### config.mk
export PLATFORM = ihp-sg13g2
export DESIGN_NAME = exotiny_sim_ctrl
export DESIGN_NICKNAME = d
export VERILOG_FILES = /design/src/rtl/exotiny_sim_ctrl.sv
export SDC_FILE = /design/constraint.sdc
export NUM_CORES = 1
export LEC_CHECK = 0
export BUFFER_PORTS_ARGS = -buffer_cell sg13g2_buf_2
export CAP_MARGIN = 20
export CORE_ASPECT_RATIO = 0.6
export CORE_UTILIZATION = 30
export DETAILED_ROUTE_END_ITERATION = 7
export PLACE_DENSITY_LB_ADDON = 0.2
export SYNTH_ARGS = -nofsm -noshare
export SYNTH_HDL_FRONTEND = slang
export SYNTH_SLANG_ARGS = --single-unit
export TNS_END_PERCENT = 1
### constraint.sdc
create_clock -name clk_i -period 5.44 [get_ports clk_i]
set_input_delay 1.088 -clock clk_i [delete_from_list [all_inputs] [get_ports clk_i]]
set_output_delay 1.088 -clock clk_i [all_outputs]
set_load 0.1 [all_outputs]
### src/rtl/exotiny_sim_ctrl.sv
// ---------------------------------------------------------------------------
// exotiny_sim_ctrl
//
// Simulation controller that sits next to exotiny_sim in top-level benches.
// It holds the SoC in reset for RST_CYCLES clocks, then lets it run while
// snooping bus writes:
//   * a write to TOHOST_ADDR with bit 0 set ends the run (value 1 = pass,
//     any other odd value = fail, code in the upper bits);
//   * a write to CONSOLE_ADDR emits one character;
//   * an optional cycle budget ends the run with a timeout.
//
// Ports
//   clk_i        clock
//   rst_i        asynchronous active-high reset
//   restart_i    re-run request, returns to the reset hold phase
//   wr_valid_i   bus write strobe (one cycle per write)
//   wr_addr_i    bus write address
//   wr_data_i    bus write data
//   soc_rst_no   active-low reset to the SoC
//   running_o    high while the SoC is running
//   done_o       high once a result (pass/fail/timeout) is reached
//   pass_o       high on pass
//   timeout_o    high on timeout
//   fail_code_o  wr_data_i[DATA_W-1:1] of the failing tohost write, else 0
//   cycles_o     number of RUN cycles (saturating, frozen once done)
//   char_valid_o one-cycle pulse per console write
//   char_o       last console character
// ---------------------------------------------------------------------------
module exotiny_sim_ctrl #(
    parameter int                ADDR_W         = 32,
    parameter int                DATA_W         = 32,
    parameter int                RST_CYCLES     = 100,
    parameter int                TIMEOUT_CYCLES = 100000,
    parameter int                CNT_W          = 32,
    parameter logic [ADDR_W-1:0] TOHOST_ADDR    = ADDR_W'(32'h0000_1000),
    parameter logic [ADDR_W-1:0] CONSOLE_ADDR   = ADDR_W'(32'h0000_1004)
) (
    input  logic              clk_i,
    input  logic              rst_i,
    input  logic              restart_i,
    input  logic              wr_valid_i,
    input  logic [ADDR_W-1:0] wr_addr_i,
    input  logic [DATA_W-1:0] wr_data_i,
    output logic              soc_rst_no,
    output logic              running_o,
    output logic              done_o,
    output logic              pass_o,
    output logic              timeout_o,
    output logic [DATA_W-2:0] fail_code_o,
    output logic [CNT_W-1:0]  cycles_o,
    output logic              char_valid_o,
    output logic [7:0]        char_o
);

    localparam int HOLD_W = (RST_CYCLES > 1) ? $clog2(RST_CYCLES) : 1;
    localparam logic [HOLD_W-1:0] HOLD_LAST    = HOLD_W'(RST_CYCLES - 1);
    localparam logic [CNT_W-1:0]  TIMEOUT_LAST = CNT_W'(TIMEOUT_CYCLES - 1);
    localparam logic              TIMEOUT_EN   = (TIMEOUT_CYCLES != 0);

    typedef enum logic [2:0] {
        S_HOLD,
        S_RUN,
        S_PASS,
        S_FAIL,
        S_TIMEOUT
    } state_t;

    state_t              state_q, state_d;
    logic [HOLD_W-1:0]   hold_q, hold_d;
    logic                soc_rst_n_q, soc_rst_n_d;
    logic                running_q, running_d;
    logic                done_q, done_d;
    logic                pass_q, pass_d;
    logic                timeout_q, timeout_d;
    logic [DATA_W-2:0]   fail_code_q, fail_code_d;
    logic [CNT_W-1:0]    cycles_q, cycles_d;
    logic                char_valid_q, char_valid_d;
    logic [7:0]          char_q, char_d;

    logic tohost_wr;
    logic console_wr;

    assign tohost_wr  = wr_valid_i && (wr_addr_i == TOHOST_ADDR);
    assign console_wr = wr_valid_i && (wr_addr_i == CONSOLE_ADDR);

    always_comb begin
        state_d      = state_q;
        hold_d       = hold_q;
        fail_code_d  = fail_code_q;
        cycles_d     = cycles_q;
        char_valid_d = 1'b0;
        char_d       = char_q;

        if (restart_i) begin
            // The console character deliberately survives a restart.
            state_d     = S_HOLD;
            hold_d      = '0;
            fail_code_d = '0;
            cycles_d    = '0;
        end else begin
            case (state_q)
                S_HOLD: begin
                    if (hold_q == HOLD_LAST) begin
                        state_d = S_RUN;
                    end else begin
                        hold_d = hold_q + 1'b1;
                    end
                end
                S_RUN: begin
                    if (!(&cycles_q)) begin
                        cycles_d = cycles_q + 1'b1;
                    end
                    // A terminating tohost write beats a timeout in the same cycle.
                    if (tohost_wr && wr_data_i[0]) begin
                        if (wr_data_i == DATA_W'(1)) begin
                            state_d = S_PASS;
                        end else begin
                            state_d     = S_FAIL;
                            fail_code_d = wr_data_i[DATA_W-1:1];
                        end
                    end else if (TIMEOUT_EN && (cycles_q == TIMEOUT_LAST)) begin
                        state_d = S_TIMEOUT;
                    end
                end
                default: ; // terminal states are sticky
            endcase

            // SoC reset is released in every state except HOLD.
            if (console_wr && (state_q != S_HOLD)) begin
                char_valid_d = 1'b1;
                char_d       = wr_data_i[7:0];
            end
        end

        // Status flags are registered copies of the next-state decode.
        soc_rst_n_d = (state_d != S_HOLD);
        running_d   = (state_d == S_RUN);
        pass_d      = (state_d == S_PASS);
        timeout_d   = (state_d == S_TIMEOUT);
        done_d      = (state_d == S_PASS) || (state_d == S_FAIL) || (state_d == S_TIMEOUT);
    end

    always_ff @(posedge clk_i or posedge rst_i) begin
        if (rst_i) begin
            state_q      <= S_HOLD;
            hold_q       <= '0;
            soc_rst_n_q  <= 1'b0;
            running_q    <= 1'b0;
            done_q       <= 1'b0;
            pass_q       <= 1'b0;
            timeout_q    <= 1'b0;
            fail_code_q  <= '0;
            cycles_q     <= '0;
            char_valid_q <= 1'b0;
            char_q       <= '0;
        end else begin
            state_q      <= state_d;
            hold_q       <= hold_d;
            soc_rst_n_q  <= soc_rst_n_d;
            running_q    <= running_d;
            done_q       <= done_d;
            pass_q       <= pass_d;
            timeout_q    <= timeout_d;
            fail_code_q  <= fail_code_d;
            cycles_q     <= cycles_d;
            char_valid_q <= char_valid_d;
            char_q       <= char_d;
        end
    end

    assign soc_rst_no   = soc_rst_n_q;
    assign running_o    = running_q;
    assign done_o       = done_q;
    assign pass_o       = pass_q;
    assign timeout_o    = timeout_q;
    assign fail_code_o  = fail_code_q;
    assign cycles_o     = cycles_q;
    assign char_valid_o = char_valid_q;
    assign char_o       = char_q;

endmodule

### ihp-sg13g2_excerpts/config.mk
# From ihp-sg13g2/config.mk (excerpt)
# A value set with ?= is a default, which the design's own settings replace.
export DONT_USE_CELLS += \
sg13g2_lgcp_1 \
sg13g2_sighold \
sg13g2_slgcp_1 \
sg13g2_dfrbp_2
export IO_PLACER_V ?= Metal2
export IO_PLACER_H ?= Metal3
export CORE_MARGIN ?= 17.5
export PLACE_DENSITY ?= 0.65
export MIN_ROUTING_LAYER    ?= Metal2
export MAX_ROUTING_LAYER    ?= Metal5
### ihp-sg13g2_excerpts/tech.lef
# From ihp-sg13g2/lef/sg13g2_tech.lef (excerpt)
LAYER Metal2
  TYPE ROUTING ;
  DIRECTION VERTICAL ;
  PITCH 0.48 ;
  WIDTH 0.20 ;
END Metal2
LAYER Metal3
  TYPE ROUTING ;
  DIRECTION HORIZONTAL ;
  PITCH 0.42 ;
  WIDTH 0.20 ;
END Metal3
LAYER Metal4
  TYPE ROUTING ;
  DIRECTION VERTICAL ;
  PITCH 0.48 ;
  WIDTH 0.20 ;
END Metal4
LAYER Metal5
  TYPE ROUTING ;
  DIRECTION HORIZONTAL ;
  PITCH 0.42 ;
  WIDTH 0.20 ;
END Metal5
# From ihp-sg13g2/lef/sg13g2_stdcell.lef (excerpt)
SITE CoreSite
  CLASS CORE ;
  SIZE 0.48 BY 3.78 ;
END CoreSite
### ihp-sg13g2_excerpts/setRC.tcl
# From ihp-sg13g2/setRC.tcl (excerpt)
# kohm/um and pF/um, for estimates until the routed wires are extracted.
set_layer_rc -layer Metal2 -resistance 2.53519E-03 -capacitance 1.69121E-04
set_layer_rc -layer Metal3 -resistance 1.54329E-03 -capacitance 1.82832E-04
set_layer_rc -layer Metal4 -resistance 6.31424E-04 -capacitance 1.66454E-04
set_layer_rc -layer Metal5 -resistance 6.84051E-04 -capacitance 8.57431E-05
set_wire_rc -signal -resistance 2.07259E-03 -capacitance 1.73072E-04
set_wire_rc -clock -resistance 2.48603E-03 -capacitance 1.44812E-04
### ihp-sg13g2_excerpts/cells.lib
/* Parts of the Liberty data used for synthesis and timing (excerpt, values as in the source).
   Cells: for some kinds of gate, the type with the most instances after synthesis (run 1). Some
   cells of the worst setup path after synthesis (run 1) are included. Some of that path's arcs have
   their delay table, with only the index points near the path's slews and loads. Where several
   tables fit an arc's edges, the slowest sets its delay; tables that set no delay on this path are
   left out. Further tables are examples, with their first few index points only. Everything else is
   left out. */
/* ihp-sg13g2/lib/sg13g2_stdcell_typ_1p20V_25C.lib */
library (sg13g2_stdcell_typ_1p20V_25C) {
  delay_model : table_lookup;
  capacitive_load_unit (1,pf);
  leakage_power_unit : "1pW";
  time_unit : "1ns";
  voltage_unit : "1V";
  input_threshold_pct_fall : 50;
  input_threshold_pct_rise : 50;
  nom_temperature : 25;
  nom_voltage : 1.2;
  output_threshold_pct_fall : 50;
  output_threshold_pct_rise : 50;
  slew_lower_threshold_pct_fall : 20;
  slew_lower_threshold_pct_rise : 20;
  slew_upper_threshold_pct_fall : 80;
  slew_upper_threshold_pct_rise : 80;
  operating_conditions (sg13g2_stdcell_typ_1p20V_25C) {
    process : 1;
    temperature : 25;
    voltage : 1.2;
  }
  lu_table_template (TIMING_DELAY_7x7ds1) {
    variable_1 : input_net_transition;
    variable_2 : total_output_net_capacitance;
  }
  power_lut_template (passive_POWER_7x1ds1) {
    variable_1 : input_transition_time;
  }
  cell (sg13g2_buf_4) {
    area : 14.5152;
    pin (X) {
      direction : "output";
      function : "A";
      timing () {
        related_pin : "A";
        timing_sense : positive_unate;
        timing_type : combinational;
        cell_rise (TIMING_DELAY_7x7ds1) {
          index_1 ("0.0186, 0.0966");
          index_2 ("0.001, 0.0936, 0.156");
          values ( \
            "0.0708627, 0.146472, 0.190494", \
            "0.112562, 0.189354, 0.233147" \
          );
        }
      }
    }
    pin (A) {
      direction : "input";
      capacitance : 0.00370215;
    }
  }
  cell (sg13g2_buf_8) {
    area : 23.5872;
    pin (X) {
      direction : "output";
      function : "A";
      timing () {
        related_pin : "A";
        timing_sense : positive_unate;
        timing_type : combinational;
        cell_rise (TIMING_DELAY_7x7ds1) {
          index_1 ("0.0186, 0.0966, 0.174");
          index_2 ("0.001, 0.1872");
          values ( \
            "0.0558704, 0.128711", \
            "0.0936785, 0.167695", \
            "0.118276, 0.194256" \
          );
        }
      }
    }
    pin (A) {
      direction : "input";
      capacitance : 0.00856578;
    }
  }
  cell (sg13g2_dfrbpq_1) {
    area : 48.9888;
    cell_leakage_power : 510.516;
    pin (Q) {
      direction : "output";
      function : "IQ";
    }
    pin (CLK) {
      direction : "input";
      capacitance : 0.00276968;
      internal_power () {
        rise_power (passive_POWER_7x1ds1) {
          index_1 ("0.0186, 0.0966, 0.174");
          values ( \
            "0.0110468, 0.0106605, 0.0106869" \
          );
        }
      }
    }
    pin (D) {
      direction : "input";
      capacitance : 0.00141962;
    }
    pin (RESET_B) {
      direction : "input";
      capacitance : 0.00508666;
    }
    ff (IQ,IQN) {
      clear : "RESET_B'";
      clocked_on : "CLK";
      next_state : "D";
    }
  }
  cell (sg13g2_mux2_1) {
    area : 18.144;
    cell_leakage_power : 246.339;
    pin (X) {
      direction : "output";
      function : "(!S*A0)+(S*A1)";
      timing () {
        related_pin : "S";
        timing_sense : negative_unate;
        timing_type : combinational;
        when : "(A0 * !A1)";
        cell_fall (TIMING_DELAY_7x7ds1) {
          index_1 ("0.0186, 0.0966, 0.174");
          index_2 ("0.001, 0.0234");
          values ( \
            "0.138607, 0.204684", \
            "0.171992, 0.237997", \
            "0.193266, 0.259153" \
          );
        }
      }
    }
    pin (A0) {
      direction : "input";
      capacitance : 0.00278055;
    }
    pin (A1) {
      direction : "input";
      capacitance : 0.00288461;
    }
    pin (S) {
      direction : "input";
      capacitance : 0.00505031;
    }
  }
  cell (sg13g2_nand4_1) {
    area : 10.8864;
    pin (Y) {
      direction : "output";
      function : "!(A*B*C*D)";
      timing () {
        related_pin : "D";
        timing_sense : negative_unate;
        timing_type : combinational;
        cell_fall (TIMING_DELAY_7x7ds1) {
          index_1 ("0.0186, 0.0966, 0.174");
          index_2 ("0.001, 0.0234");
          values ( \
            "0.0829563, 0.26089", \
            "0.108794, 0.289985", \
            "0.1265, 0.313436" \
          );
        }
      }
    }
    pin (A) {
      direction : "input";
      capacitance : 0.00287103;
    }
    pin (B) {
      direction : "input";
      capacitance : 0.00301034;
    }
    pin (C) {
      direction : "input";
      capacitance : 0.00302907;
    }
    pin (D) {
      direction : "input";
      capacitance : 0.00299934;
    }
  }
  cell (sg13g2_nor2b_1) {
    area : 9.072;
    cell_leakage_power : 130.258;
    pin (Y) {
      direction : "output";
      function : "!(A+!B_N)";
    }
    pin (A) {
      direction : "input";
      capacitance : 0.00292348;
    }
    pin (B_N) {
      direction : "input";
      capacitance : 0.00226593;
    }
  }
  cell (sg13g2_nor3_1) {
    area : 9.072;
    pin (Y) {
      direction : "output";
      function : "!(A+B+C)";
      timing () {
        related_pin : "A";
        timing_sense : negative_unate;
        timing_type : combinational;
        cell_rise (TIMING_DELAY_7x7ds1) {
          index_1 ("0.0186, 0.0966");
          index_2 ("0.001, 0.0234");
          values ( \
            "0.0767666, 0.275602", \
            "0.10234, 0.302984" \
          );
        }
      }
    }
    pin (A) {
      direction : "input";
      capacitance : 0.00301098;
    }
    pin (B) {
      direction : "input";
      capacitance : 0.00302226;
    }
    pin (C) {
      direction : "input";
      capacitance : 0.00289876;
    }
  }
  cell (sg13g2_nor4_1) {
    area : 10.8864;
    pin (Y) {
      direction : "output";
      function : "!(A+B+C+D)";
      timing () {
        related_pin : "A";
        timing_sense : negative_unate;
        timing_type : combinational;
        cell_rise (TIMING_DELAY_7x7ds1) {
          index_1 ("0.0186, 0.0966");
          index_2 ("0.001, 0.0234");
          values ( \
            "0.11587, 0.382602", \
            "0.141161, 0.408673" \
          );
        }
      }
    }
    pin (A) {
      direction : "input";
      capacitance : 0.00298675;
    }
    pin (B) {
      direction : "input";
      capacitance : 0.003003;
    }
    pin (C) {
      direction : "input";
      capacitance : 0.00297233;
    }
    pin (D) {
      direction : "input";
      capacitance : 0.00283259;
    }
  }
  cell (sg13g2_or4_1) {
    area : 14.5152;
    pin (X) {
      direction : "output";
      function : "(A+B+C+D)";
      timing () {
        related_pin : "A";
        timing_sense : positive_unate;
        timing_type : combinational;
        cell_fall (TIMING_DELAY_7x7ds1) {
          index_1 ("0.0966, 0.174");
          index_2 ("0.001, 0.0234");
          values ( \
            "0.21251, 0.299456", \
            "0.231399, 0.318971" \
          );
        }
      }
    }
    pin (A) {
      direction : "input";
      capacitance : 0.00258785;
    }
    pin (B) {
      direction : "input";
      capacitance : 0.00249715;
    }
    pin (C) {
      direction : "input";
      capacitance : 0.00246439;
    }
    pin (D) {
      direction : "input";
      capacitance : 0.00238229;
    }
  }
}
; ---- After elaboration in Yosys (flattened, before gate mapping)
; Index checks and enable logic that the tools add are counted.
; Widths: inputs -> output; s select.
[classes]
n_reduce_logical = 17
bitwise = 1
addsub = 2
eq_ne = 13
mux = 18
[ops]
columns = op, count
row1 = $mux 31, 4
row2 = $mux 32, 3
row3 = $eq 32x13->1 const B, 2
row4 = $add 32x1->32 const B, 1
row5 = $eq 32x1->1 const B, 1
row6 = $eq 32x17->1 const B, 1
row7 = $reduce_and 32->1, 1
row8 = $mux 7, 3
row9 = $mux 3, 4
row10 = $add 7x1->7 const B, 1
row11 = $eq 7x7->1 const B, 1
row12 = $eq 3x1->1 const B, 2
row13 = $eq 3x2->1 const B, 2
row14 = $ne 2x2->1 const B, 3
row15 = $pmux 3 s2, 1
row16 = $reduce_and 2->1, 3
row17 = $reduce_bool 2->1, 3
row18 = $reduce_bool 3->1, 2
row19 = $logic_and 1x1->1, 4
row20 = $eq 3x3->1 const B, 1
row21 = $logic_not 3->1, 1
row22 = $mux 1, 3
row23 = $reduce_and 3->1, 1
row24 = $logic_or 1x1->1, 2
row25 = $not 1->1, 1
[totals]
register_bits = 87
output_inout_bits = 77
input_bits = 68
wordCells = 62

; ---- Depth between registers and ports, before layout
; Gate-level depths: netlist (run 1).
[depth]
ltp_word = 9
depth_mapped = 8
depth_no_buf = 5

; ---- Worst setup path after synthesis (run 1)
; No wires, ideal clock.
[synth_timing]
path_kind = input -> register
start = input port wr_addr_i[10]
end = register fail_code_q[0], in the netlist fail_code_o[0]
required_time_ns = 5.318
setup_time_ns = 0.122
cell_stages = 7
arrival_ns = 2.170
path_buffers = 2
setup_slack_ns = 3.148
path_cell_list = nor4_1 > nand4_1 > or4_1 > nor3_1 > buf_4 > buf_8 > mux2_1
[synth_between]
elab_chain_cells = 5
[synth_rtl]
columns = element, line_no
row1 = "start, declared", 42  ; input logic [ADDR_W-1:0] wr_addr_i,
row2 = $eq 32x13->1, 83  ; assign tohost_wr = wr_valid_i && (wr_addr_i == TOHOST_ADDR);
row3 = $logic_and 1x1->1, 83
row4 = $logic_and 1x1->1, 114  ; if (tohost_wr && wr_data_i[0]) begin
row5 = $reduce_bool 2->1 (no line), n/a
row6 = $reduce_and 3->1 (no line), n/a
row7 = "end signal, assigned", 164  ; fail_code_q <= fail_code_d;
row8 = "end, declared", 75  ; logic [DATA_W-2:0] fail_code_q, fail_code_d;
; No other way between the ends.
; A chain may end at the register's enable or synchronous reset.

; ---- Worst setup path in the final report (run 1)
[layout_timing]
start = input port wr_addr_i[10]
end = register fail_code_q[25], in the netlist fail_code_o[25]
; Same word-level chain as after synthesis.

; ---- Cells and area after synthesis (run 1), for the excerpt's cell types
[synth_cells_by_type]
columns = cell, count, total_area_um2
row1 = dfrbpq_1, 87, 4262.0
row2 = nor2b_1, 76, 689.5
row3 = mux2_1, 58, 1052.4
row4 = nor4_1, 28, 304.8
row5 = nand4_1, 18, 196.0
row6 = nor3_1, 14, 127.0
row7 = buf_8, 3, 70.8
row8 = buf_4, 2, 29.0
row9 = or4_1, 2, 29.0
row10 = types not in the excerpt (24), 209, 1847.0
row11 = all cells, 497, 8607.4

; ---- Cell delays on the worst setup path before layout (run 1)
; No wires, ideal clock.
[synth_launch]
path_kind = input -> register
input_arrival_ns = 1.0880
[synth_arcs]
columns = cell, pins, edges, input_transition_ns, load_pF, arc_delay_ns, out_arrival_ns
row1 = nor4_1, A -> Y, fall -> rise, 0.0000, 0.0031, 0.1351, 1.2231
row2 = nand4_1, D -> Y, rise -> fall, 0.1148, 0.0086, 0.1753, 1.3984
row3 = or4_1, A -> X, fall -> fall, 0.1340, 0.0116, 0.2630, 1.6613
row4 = nor3_1, A -> Y, fall -> rise, 0.0701, 0.0039, 0.1192, 1.7805
row5 = buf_4, A -> X, rise -> rise, 0.0948, 0.0414, 0.1451, 1.9256
row6 = buf_8, A -> X, rise -> rise, 0.0596, 0.0510, 0.0955, 2.0211
row7 = mux2_1, S -> X, rise -> fall, 0.0401, 0.0014, 0.1491, 2.1701
[synth_capture]
arrival_ns = 2.1701
required_time_ns = 5.3182
setup_slack_ns = 3.1481

==> results.md, run 1 <==
* Crit-path leading delay family: simple AND/OR/NAND/NOR gates
* Hpwl dp at 16800 µm
* Chip height at 166 µm
* First-pass GRT wire length at 31600 µm
* Die area at 42200 µm²
* Critical Path Source Type: input port
* Max-cap viol count at 0
* Worst slew margin at 75.6%
* Placed Area at 9930 µm²
* Routed WL per cell at 30.3 µm
* Critical path's most frequent cell: buf_1
* YS warnings at 1
* I/O Pins at 145
* Most frequent cells in the layout: buf_2, dfrbpq_1, nor2b_1
* Count of cell types in the netlist at 33
* ANT nets after route at 0
* Reg-to-Reg Start: state_q[1]
* Max-fanout violation count at 1
* Root Driver: buf_8
* Post-CTS Setup Repair Bufs at 0
* Hold WS at 0.315 ns
* Detailed Route WL at 20600 µm
* Initial DRC count at 128
* Flop pwr share at 54.7%
* Hold depth at 1
* Initial antenna violation count at 0
* GRT Residual Overflow at 0
* Worst ir drop on vdd at 0.00293 V
* RSZ-0062 raised after global routing: no
* Clock Latency Late Sink at 0.30 ns
* First-pass detailed-route iteration total at 4
* Tcrit/Tclk final at 55.7%
* Slowest cell on the critical path: nor3_1
* Largest net degree at the start of global routing at 17
* CP Max Fanout at 8
* Area delta synth->final at 24.6%
* Finished Layout Cells at 679
* Most common cell after layout, fill and taps aside: buf_2
* Setup Skew at 0.0126 ns
* Finish-stage setup viols at 0
* Vias per cell at 6.05
* WP data arrival at 3.21 ns
* IO Port Bufs at 144
* Switching Fraction at 15.9%
* Die Width at 254 µm
* Outcome: finished with violations
* Core area at 28100 µm²
* Worst min-delay path class: reg -> reg
* Post-Place Cells at 653
* Fin. Hold Viols at 0
* Flops & latches, synth at 87
* Rows at 34
* Share of layout cells above drive strength 1 at 24.7%
* Gate power share at 3.7%
* # clock sinks at 87
* Post_cts resized at 0
* Required @ worst endpoint at 5.62 ns
* CTS Hold Bufs at 0
* Fmax at 0.330 GHz
* Switch Pwr at 254 µW
* Synth area leader: dfrbpq_1
* Design internal power at 1.34 mW
* Well Taps at 0
* Starting Density at 30.7%
* Vias in the first global route at 4413
* CTS Buf Count at 17
* Post-route cell area at 10700 µm²
* Pwr dens at 149 nW/µm²
* Clock Path Buffers at 2
* Seq/Total Area, Yosys at 49.5%
* Levels on crit path at 8
* Setup TNS at 0 ns
* Mean area per synthesized cell at 17.3 µm²
* Buf+Inv Stages, Crit Path at 3
* R2r worst-path depth at 6
* Violated checks: max-fanout violations
* Crit. Startpoint: wr_addr_i[10]
* Gate Count Post-Synth at 497
* Net count after synthesis at 565
* Routed via count at 4111
* Antenna cells at 0
* Synth top area cells: dfrbpq_1, mux2_1, nor2b_1
* Nets at 740
* Drt drc at 0
* Top cell type's share of synthesized area at 49.5%
* Worst Hold Launch: char_o[3]
* Crit path cell chain: buf_2, nor4_1, nand4_1, or4_1, nor3_1, buf_1, buf_1, mux2_1
* Pleak at 1150 nW
* Placer congestion estimate at 0.547
* WS Path Type: in -> reg
* Worst Setup End Kind: flip-flop
* Mapped Area at 8610 µm²
* CTS tree: done
* Crit path largest cell delay at 0.52 ns
* Final min period at 3.03 ns
* H-tree levels at 4
* Flop-to-flop setup slack at 3.47 ns
* Top FF cell, synth: dfrbpq_1
* Total global-route track usage at 6.45%
* Worst-margin pin slew at 0.612 ns
* Max-slew violations at 0
* Post-layout util at 38.2%
* Clock transition at path regs at 0.03 ns
* Clock share of power at 41.7%
[power groups by stage]
| stage | Combinational (mW) | Sequential [mW] | Clock, mW |
|---|---|---|---|
| after global routing | 0.0652 | 0.870 | 0.699 |
| after detailed placement | 0.0592 | 0.879 | 0 |
| final | 0.0587 | 0.871 | 0.664 |
| after CTS | 0.0594 | 0.871 | 0.674 |
| after floorplan | 0.0253 | 0.884 | 0 |
| after global placement | 0.0578 | 0.879 | 0 |
[flip-flops by register name, indices dropped and copies added, names as in the netlist]
signal,flops
char_o,8
char_valid_o,1
cycles_o,32
done_o,1
fail_code_o,31
hold_q,7
pass_o,1
running_o,1
soc_rst_no,1
state_q,3
timeout_o,1
[synthesized netlist by cell type (5+ instances only)]
library cell,n
nor4_1,28
or3_1,7
nand2_1,21
and2_1,7
mux2_1,58
buf_2,5
nand3_1,21
nor3_1,14
a21oi_1,18
nor2_1,43
o21ai_1,11
inv_1,20
dfrbpq_1,87
nor2b_1,76
nand4_1,18
buf_1,22
[area by class of cell]
cell class	count	area (µm²)
Fill cell	1772	17300
Sequential cell	87	4260
Multi-Input combinational cell	358	3930
Timing Repair Buffer	188	1630
Clock buffer	17	749
Inverter	20	109
Clock inverter	9	49.0
[cell families after synthesis]
family / count (synthesis) / synth area share (%)
XOR/XNOR: 7 / 1.18
AND/OR/NAND/NOR: 256 / 28.0
buffers and inverters: 52 / 4.81
AO/OA/AOI/OAI: 37 / 4.28
flip-flops: 87 / 49.5
multiplexers: 58 / 12.2
[metal layers]
| metal | vias to the layer above | global-route usage [%] | wire (µm) |
|---|---|---|---|
| Metal1 | 2156 | - | - |
| Metal2 | 1929 | 14.1 | 9970 |
| Metal3 | 26 | 11.8 | 10600 |
| Metal4 | 0 | 0 | 67 |
| Metal5 | - | 0 | 0 |
[worst paths after layout]
path / to
min in group asynchronous: cycles_o[28]
min reg2reg: char_o[3]
max in group asynchronous: char_o[2]
min: char_o[3]
max: fail_code_o[25]
max reg2reg: fail_code_o[25]
[per-stage QoR]
step           setup slack, ns  power, mW
6_report                  2.41       1.59
5_1_grt                   2.24       1.63
4_1_cts                   2.42       1.60
3_5_place_dp              2.12      0.938
3_3_place_gp              2.20      0.937
2_1_floorplan             2.64      0.909
Note: power is estimated with default switching activity, not from simulation.
==> run 2, diff against run 1 <==
==> constraint.sdc (replaced) <==
create_clock -name clk_i -period 2.98 [get_ports clk_i]
set_input_delay 0.596 -clock clk_i [delete_from_list [all_inputs] [get_ports clk_i]]
set_output_delay 0.596 -clock clk_i [all_outputs]
set_load 0.1 [all_outputs]
==> run 2 against run 1 <==
Effect of this change:
- the run still ends with max-fanout violations unresolved
- critical path depth stayed put
- clock power is 82% higher
- utilization hardly changed
- first-iteration DRC count is 7.0% lower
- total power is 82% higher
==> results.md, run 2 (same netlist as run 1, synthesis figures left out) <==
* Slowest cell on the critical path: or4_1
* Finished Layout Cells at 678 (-0.15%)
* PnR worst setup slack at 0.993 ns (-1.42 ns)
* Clock Latency Late Sink at 0.30 ns (about the same)
* Clock transition at path regs at 0.03 ns (about the same)
* Well Taps at 0 (unchanged)
* Total global-route track usage at 6.54% (+0.088 points)
* Multi-input logic area at 3930 µm² (unchanged)
* Setup TNS at 0 ns (unchanged)
* Max-fanout violation count at 1 (unchanged)
* WP data arrival at 2.16 ns (-1.05 ns)
* WS Path Type: in -> reg
* Rows at 34 (unchanged)
* Share of layout cells above drive strength 1 at 25.1% (+0.33 points)
* Worst slew margin at 84.1% (+8.5 points)
* Post-CTS Setup Repair Bufs at 0 (unchanged)
* IO Port Bufs at 144 (unchanged)
* Post_cts resized at 0 (unchanged)
* CTS Buf Count at 17 (unchanged)
* Routed WL per cell at 30.5 µm (+0.39%)
* Starting Density at 30.7% (unchanged)
* Fmax at 0.503 GHz
* Hpwl dp at 16600 µm (-0.84%)
* Max reg flops at 32 (unchanged)
* Routed via count at 4106 (-0.12%)
* Setup Skew at 0.0131 ns (+0.000454 ns)
* Worst ir drop on vdd at 0.00688 V (+130%)
* GRT Residual Overflow at 0 (unchanged)
* Worst-margin pin slew at 0.399 ns (-0.213 ns)
* Die area at 42200 µm² (unchanged)
* Placer congestion estimate at 0.550 (+0.64%)
* Outcome: finished with violations
* Hold path endpoint: char_o[6]
* Buf+Inv Stages, Crit Path at 3 (unchanged)
* First-pass detailed-route iteration total at 4 (unchanged)
* Vias in the first global route at 4427 (+0.32%)
* Flop-to-flop setup slack at 1.34 ns (-2.13 ns)
* ANT nets after route at 0 (unchanged)
* Final-layout fill cell count at 1785 (+0.73%)
* I/O Pins at 145 (unchanged)
* Tcrit/Tclk final at 66.7%
* CTS tree: done
* Detailed Route WL at 20600 µm (+0.24%)
* Crit path cell chain: buf_2, nor4_1, nand4_1, or4_1, nor3_1, buf_2, buf_1, mux2_1
* Core area at 28100 µm² (unchanged)
* Largest net degree at the start of global routing at 17 (unchanged)
* H-tree levels at 4 (unchanged)
* Nets at 739 (-0.14%)
* Most common cell after layout, fill and taps aside: buf_2
* Finish-stage setup viols at 0 (unchanged)
* First-pass GRT wire length at 31800 µm (+0.80%)
* Max-slew violations at 0 (unchanged)
* Pre-CTS setup slack at 0.650 ns (-1.47 ns)
* Post-layout util at 38.2% (about the same)
* Root Driver: buf_8
* Pwr dens at 271 nW/µm² (+82%)
* Fin. Hold Viols at 0 (unchanged)
* RSZ-0062 raised after global routing: no
* R2r worst-path depth at 5 (-1)
* Reg2reg end: cycles_o[24]
* # clock sinks at 87 (unchanged)
* Crit-path leading delay family: simple AND/OR/NAND/NOR gates
* Violated checks: max-fanout violations
* CTS Hold Bufs at 0 (unchanged)
* Clock Path Buffers at 2 (unchanged)
* Max-cap viol count at 0 (unchanged)
* Worst Setup End Kind: flip-flop
* CP Max Fanout at 8 (unchanged)
* Initial antenna violation count at 0 (unchanged)
* Vias per cell at 6.06 (about the same)
* Antenna cells at 0 (unchanged)
* Drt drc at 0 (unchanged)
* Required @ worst endpoint at 3.15 ns (-2.47 ns)
* Worst min-delay path class: reg -> reg
* Worst Hold Launch: char_o[6]
* Final min period at 1.99 ns
* Critical path's most frequent cell: buf_2
* Register area at 4260 µm² (unchanged)
* Reg-to-Reg Start: cycles_o[1]
* Most frequent cells in the layout: buf_2, dfrbpq_1, nor2b_1
* Post-Place Cells at 652 (-0.15%)
* Critical Path Source Type: input port
* Pleak at 1140 nW (-0.31%)
* Crit. Startpoint: wr_addr_i[22]
* Chip height at 166 µm (unchanged)
* Area delta synth->final at 24.6% (about the same)
* Hold depth at 1 (unchanged)
* Die Width at 254 µm (unchanged)
* Initial DRC count at 119 (-7.0%)
* Crit path largest cell delay at 0.31 ns (-0.21 ns)
-- run 2: how the worst max path moves through the flow --
stage | endpoint | slack, ns | cells after the start
4_1_cts | fail_code_o[18] | 0.95 | 8
6_report | fail_code_o[18] | 0.99 | 8
2_1_floorplan | char_o[0] | 0.67 | 1
3_5_place_dp | fail_code_o[18] | 0.65 | 8
3_3_place_gp | fail_code_o[18] | 0.74 | 8
5_1_grt | fail_code_o[18] | 0.84 | 8
-- run 2: stage by stage --
stage / area [µm²] / hold slack, ns / power, mW
finish: 10700 / 0.317 / 2.91
global route: 10700 / 0.326 / 2.99
CTS: 10700 / 0.318 / 2.93
detailed placement: 9920 / 0.309 / 1.71
global placement: 9920 / 0.309 / 1.71
floorplan: 8610 / 0.292 / 1.66
-- run 2: worst register-to-register path, delay by kind of cell, from the launching register on --
kind	cells	stage delay, ns
simple gates	4	1.11
flops	1	0.25
mux	1	0.18
-- run 2: layout make-up --
type | instances | area share, %
inverter | 20 | 1.02
timing repair buffer | 187 | 15.1
clock buffer | 17 | 6.99
sequential | 87 | 39.7
clock inverter | 9 | 0.457
multi-input combinational | 358 | 36.7
-- run 2: metal layers --
| layer | vias up | wire, µm | global-route usage, % |
|---|---|---|---|
| Metal1 | 2154 | - | - |
| Metal2 | 1920 | 9870 | 14.0 |
| Metal3 | 32 | 10700 | 12.3 |
| Metal4 | 0 | 92 | 0 |
| Metal5 | - | 0 | 0 |
-- run 2: power by group --
group / total [mW] / switching [mW] / internal [mW]
Combinational: 0.106 / 0.0616 / 0.0445
Sequential: 1.59 / 0.00438 / 1.59
Clock: 1.21 / 0.396 / 0.812
Total: 2.91 / 0.462 / 2.44
==> run 3, diff against run 2 <==
==> constraint.sdc (replaced) <==
create_clock -name clk_i -period 1.7 [get_ports clk_i]
set_input_delay 0.34 -clock clk_i [delete_from_list [all_inputs] [get_ports clk_i]]
set_output_delay 0.34 -clock clk_i [all_outputs]
set_load 0.1 [all_outputs]
==> run 3 against run 2 <==
Effect of this change:
- the flow still finishes with violations (max-fanout violations)
- clock power grew 74%
- cell area grew 3.3%
- wire length grew 1.9%
- die area is the same
- first-iteration DRC count grew 29%
- clock skew shrank 0.0064 ns
- worst hold slack lost 0.066 ns
- total power grew 75%
==> results.md, run 3 (same netlist as run 1, synthesis figures left out) <==
* Outcome: finished with violations
* Violated checks: max-fanout violations
* Worst min-delay path class: in -> reg
* CP Max Fanout at 8 (unchanged)
* I/O Pins at 145 (unchanged)
* Final-layout fill cell count at 1771 (-0.78%)
* DR WL Metal3 at 10800 µm (+0.80%)
* Clock transition at path regs at 0.03 ns (about the same)
* Rows at 34 (unchanged)
* Post-CTS Setup Repair Bufs at 0 (unchanged)
* Hpwl dp at 17100 µm (+2.7%)
* Post-layout util at 39.5% (+1.3 points)
* Most frequent cells in the layout: buf_2, dfrbpq_1, nor2b_1
* Largest net degree at the start of global routing at 17 (unchanged)
* Max reg flops at 32 (unchanged)
* Antenna cells at 0 (unchanged)
* Core area at 28100 µm² (unchanged)
* Setup Skew at 0.00663 ns (-0.00643 ns)
* Root Driver: buf_8
* Initial DRC count at 154 (+29%)
* H-tree levels at 4 (unchanged)
* Placer congestion estimate at 0.546 (-0.76%)
* RSZ-0062 raised after global routing: no
* Fin. Hold Viols at 0 (unchanged)
* Clock Latency Late Sink at 0.30 ns (about the same)
* Total global-route track usage at 6.61% (+0.075 points)
* Worst ir drop on vdd at 0.00376 V (-45%)
* Area delta synth->final at 28.7%
* ANT nets after route at 0 (unchanged)
* Post_cts resized at 0 (unchanged)
* Register area at 4260 µm² (unchanged)
* Crit. Startpoint: cycles_o[16]
* Vias in the first global route at 4604 (+4.0%)
* Pwr dens at 459 nW/µm² (+69%)
* # clock sinks at 87 (unchanged)
* WP data arrival at 1.72 ns (-0.44 ns)
* Worst-margin pin slew at 0.359 ns (-0.0403 ns)
* Max-cap viol count at 0 (unchanged)
* CTS Hold Bufs at 0 (unchanged)
* Post-Place Cells at 681 (+4.4%)
* Drt drc at 0 (unchanged)
* Tcrit/Tclk final at 90.9%
* Well Taps at 0 (unchanged)
* Starting Density at 30.7% (unchanged)
* Clock Path Buffers at 2 (unchanged)
* IO Port Bufs at 144 (unchanged)
* Share of layout cells above drive strength 1 at 26.2% (+1.1 points)
* First-pass GRT wire length at 32300 µm (+1.5%)
* Critical Path Source Type: flip-flop
* Initial antenna violation count at 0 (unchanged)
* Die area at 42200 µm² (unchanged)
* Finish-stage setup viols at 0 (unchanged)
* Worst Hold Launch: wr_data_i[1]
* Max-slew violations at 0 (unchanged)
* Placed Area at 10300 µm² (+3.6%)
* WS Path Type: reg -> reg
* Finished Layout Cells at 707 (+4.3%)
* Nets at 768 (+3.9%)
* Worst slew margin at 85.7% (+1.6 points)
* Reg-to-Reg Start: cycles_o[16]
* Wl on Metal2 at 10100 µm (+2.8%)
* Chip height at 166 µm (unchanged)
* Final min period at 1.55 ns
* Detailed Route WL at 21000 µm (+1.9%)
* Most common cell after layout, fill and taps aside: buf_2
* WL Metal4 at 117 µm (+27%)
* Routed via count at 4200 (+2.3%)
* Vias per cell at 5.94 (-1.9%)
* Max-fanout violation count at 1 (unchanged)
* Required @ worst endpoint at 1.88 ns (-1.27 ns)
* First-pass detailed-route iteration total at 4 (unchanged)
* Pleak at 1120 nW (-1.7%)
* Die Width at 254 µm (unchanged)
* Routed WL per cell at 29.8 µm (-2.3%)
* CTS tree: done
* CTS Buf Count at 17 (unchanged)
* GRT Residual Overflow at 0 (unchanged)
* Post-route cell area at 11100 µm² (+3.3%)
* Multi-input logic area at 3930 µm² (unchanged)
* Worst Setup End Kind: flip-flop
* Fmax at 0.647 GHz
run 3: changes by cell type in the layout (fill, tap and decap cells not counted):
cell / change
inv_2: +1
buf_1: +15
buf_8: +8
inv_1: -1
buf_2: +6
run 3: worst max-delay path, cell delays in order (launching register included):
cell and delay [ns]:
dfrbpq_1 0.23, nand3_1 0.20, nor4_1 0.35, and2_1 0.22, buf_1 0.19, nor3_1 0.10
mux2_1 0.14
run 3: stage by stage:
step / power [mW] / hold WS [ns] / setup slack, ns / setup TNS (ns)
2_1_floorplan: 2.90 / 0.292 / 0.0175 / 0
3_3_place_gp: 3.00 / 0.308 / -0.0528 / -0.463
3_5_place_dp: 3.01 / 0.309 / -0.121 / -2.13
4_1_cts: 5.13 / 0.218 / 0.165 / 0
5_1_grt: 5.23 / 0.222 / 0.00822 / 0
6_report: 5.09 / 0.251 / 0.155 / 0
run 3: final cells by class:
class	count	share of cell area, %
clock buffer	17	6.76
multi-input combinational	358	35.5
sequential	87	38.5
clock inverter	9	0.442
timing repair buffer	216	17.8
inverter	20	0.999
run 3: metal layers:
| layer | share of wire, % | GRT usage [%] | vias up |
|---|---|---|---|
| Metal5 | 0 | 0 | - |
| Metal2 | 48 | 14.1 | 1951 |
| Metal3 | 51 | 12.5 | 33 |
| Metal4 | 0.56 | 0 | 0 |
| Metal1 | - | - | 2216 |
run 3: report_power, final:
group          internal (mW)  switching, mW
combinational         0.0831          0.110
clock                   1.42          0.681
sequential              2.78        0.00718
run 3: worst paths after layout:
path | to | slack (ns) | cells past startpoint
worst min register to register | char_o[5] | 0.32 | 1
max in group asynchronous | timeout_o | 0.89 | 4
worst max register to register | cycles_o[20] | 0.15 | 6
min in group asynchronous | cycles_o[29] | 0.35 | 2
worst min-delay path | char_o[1] | 0.25 | 2
worst max-delay path | cycles_o[20] | 0.15 | 6
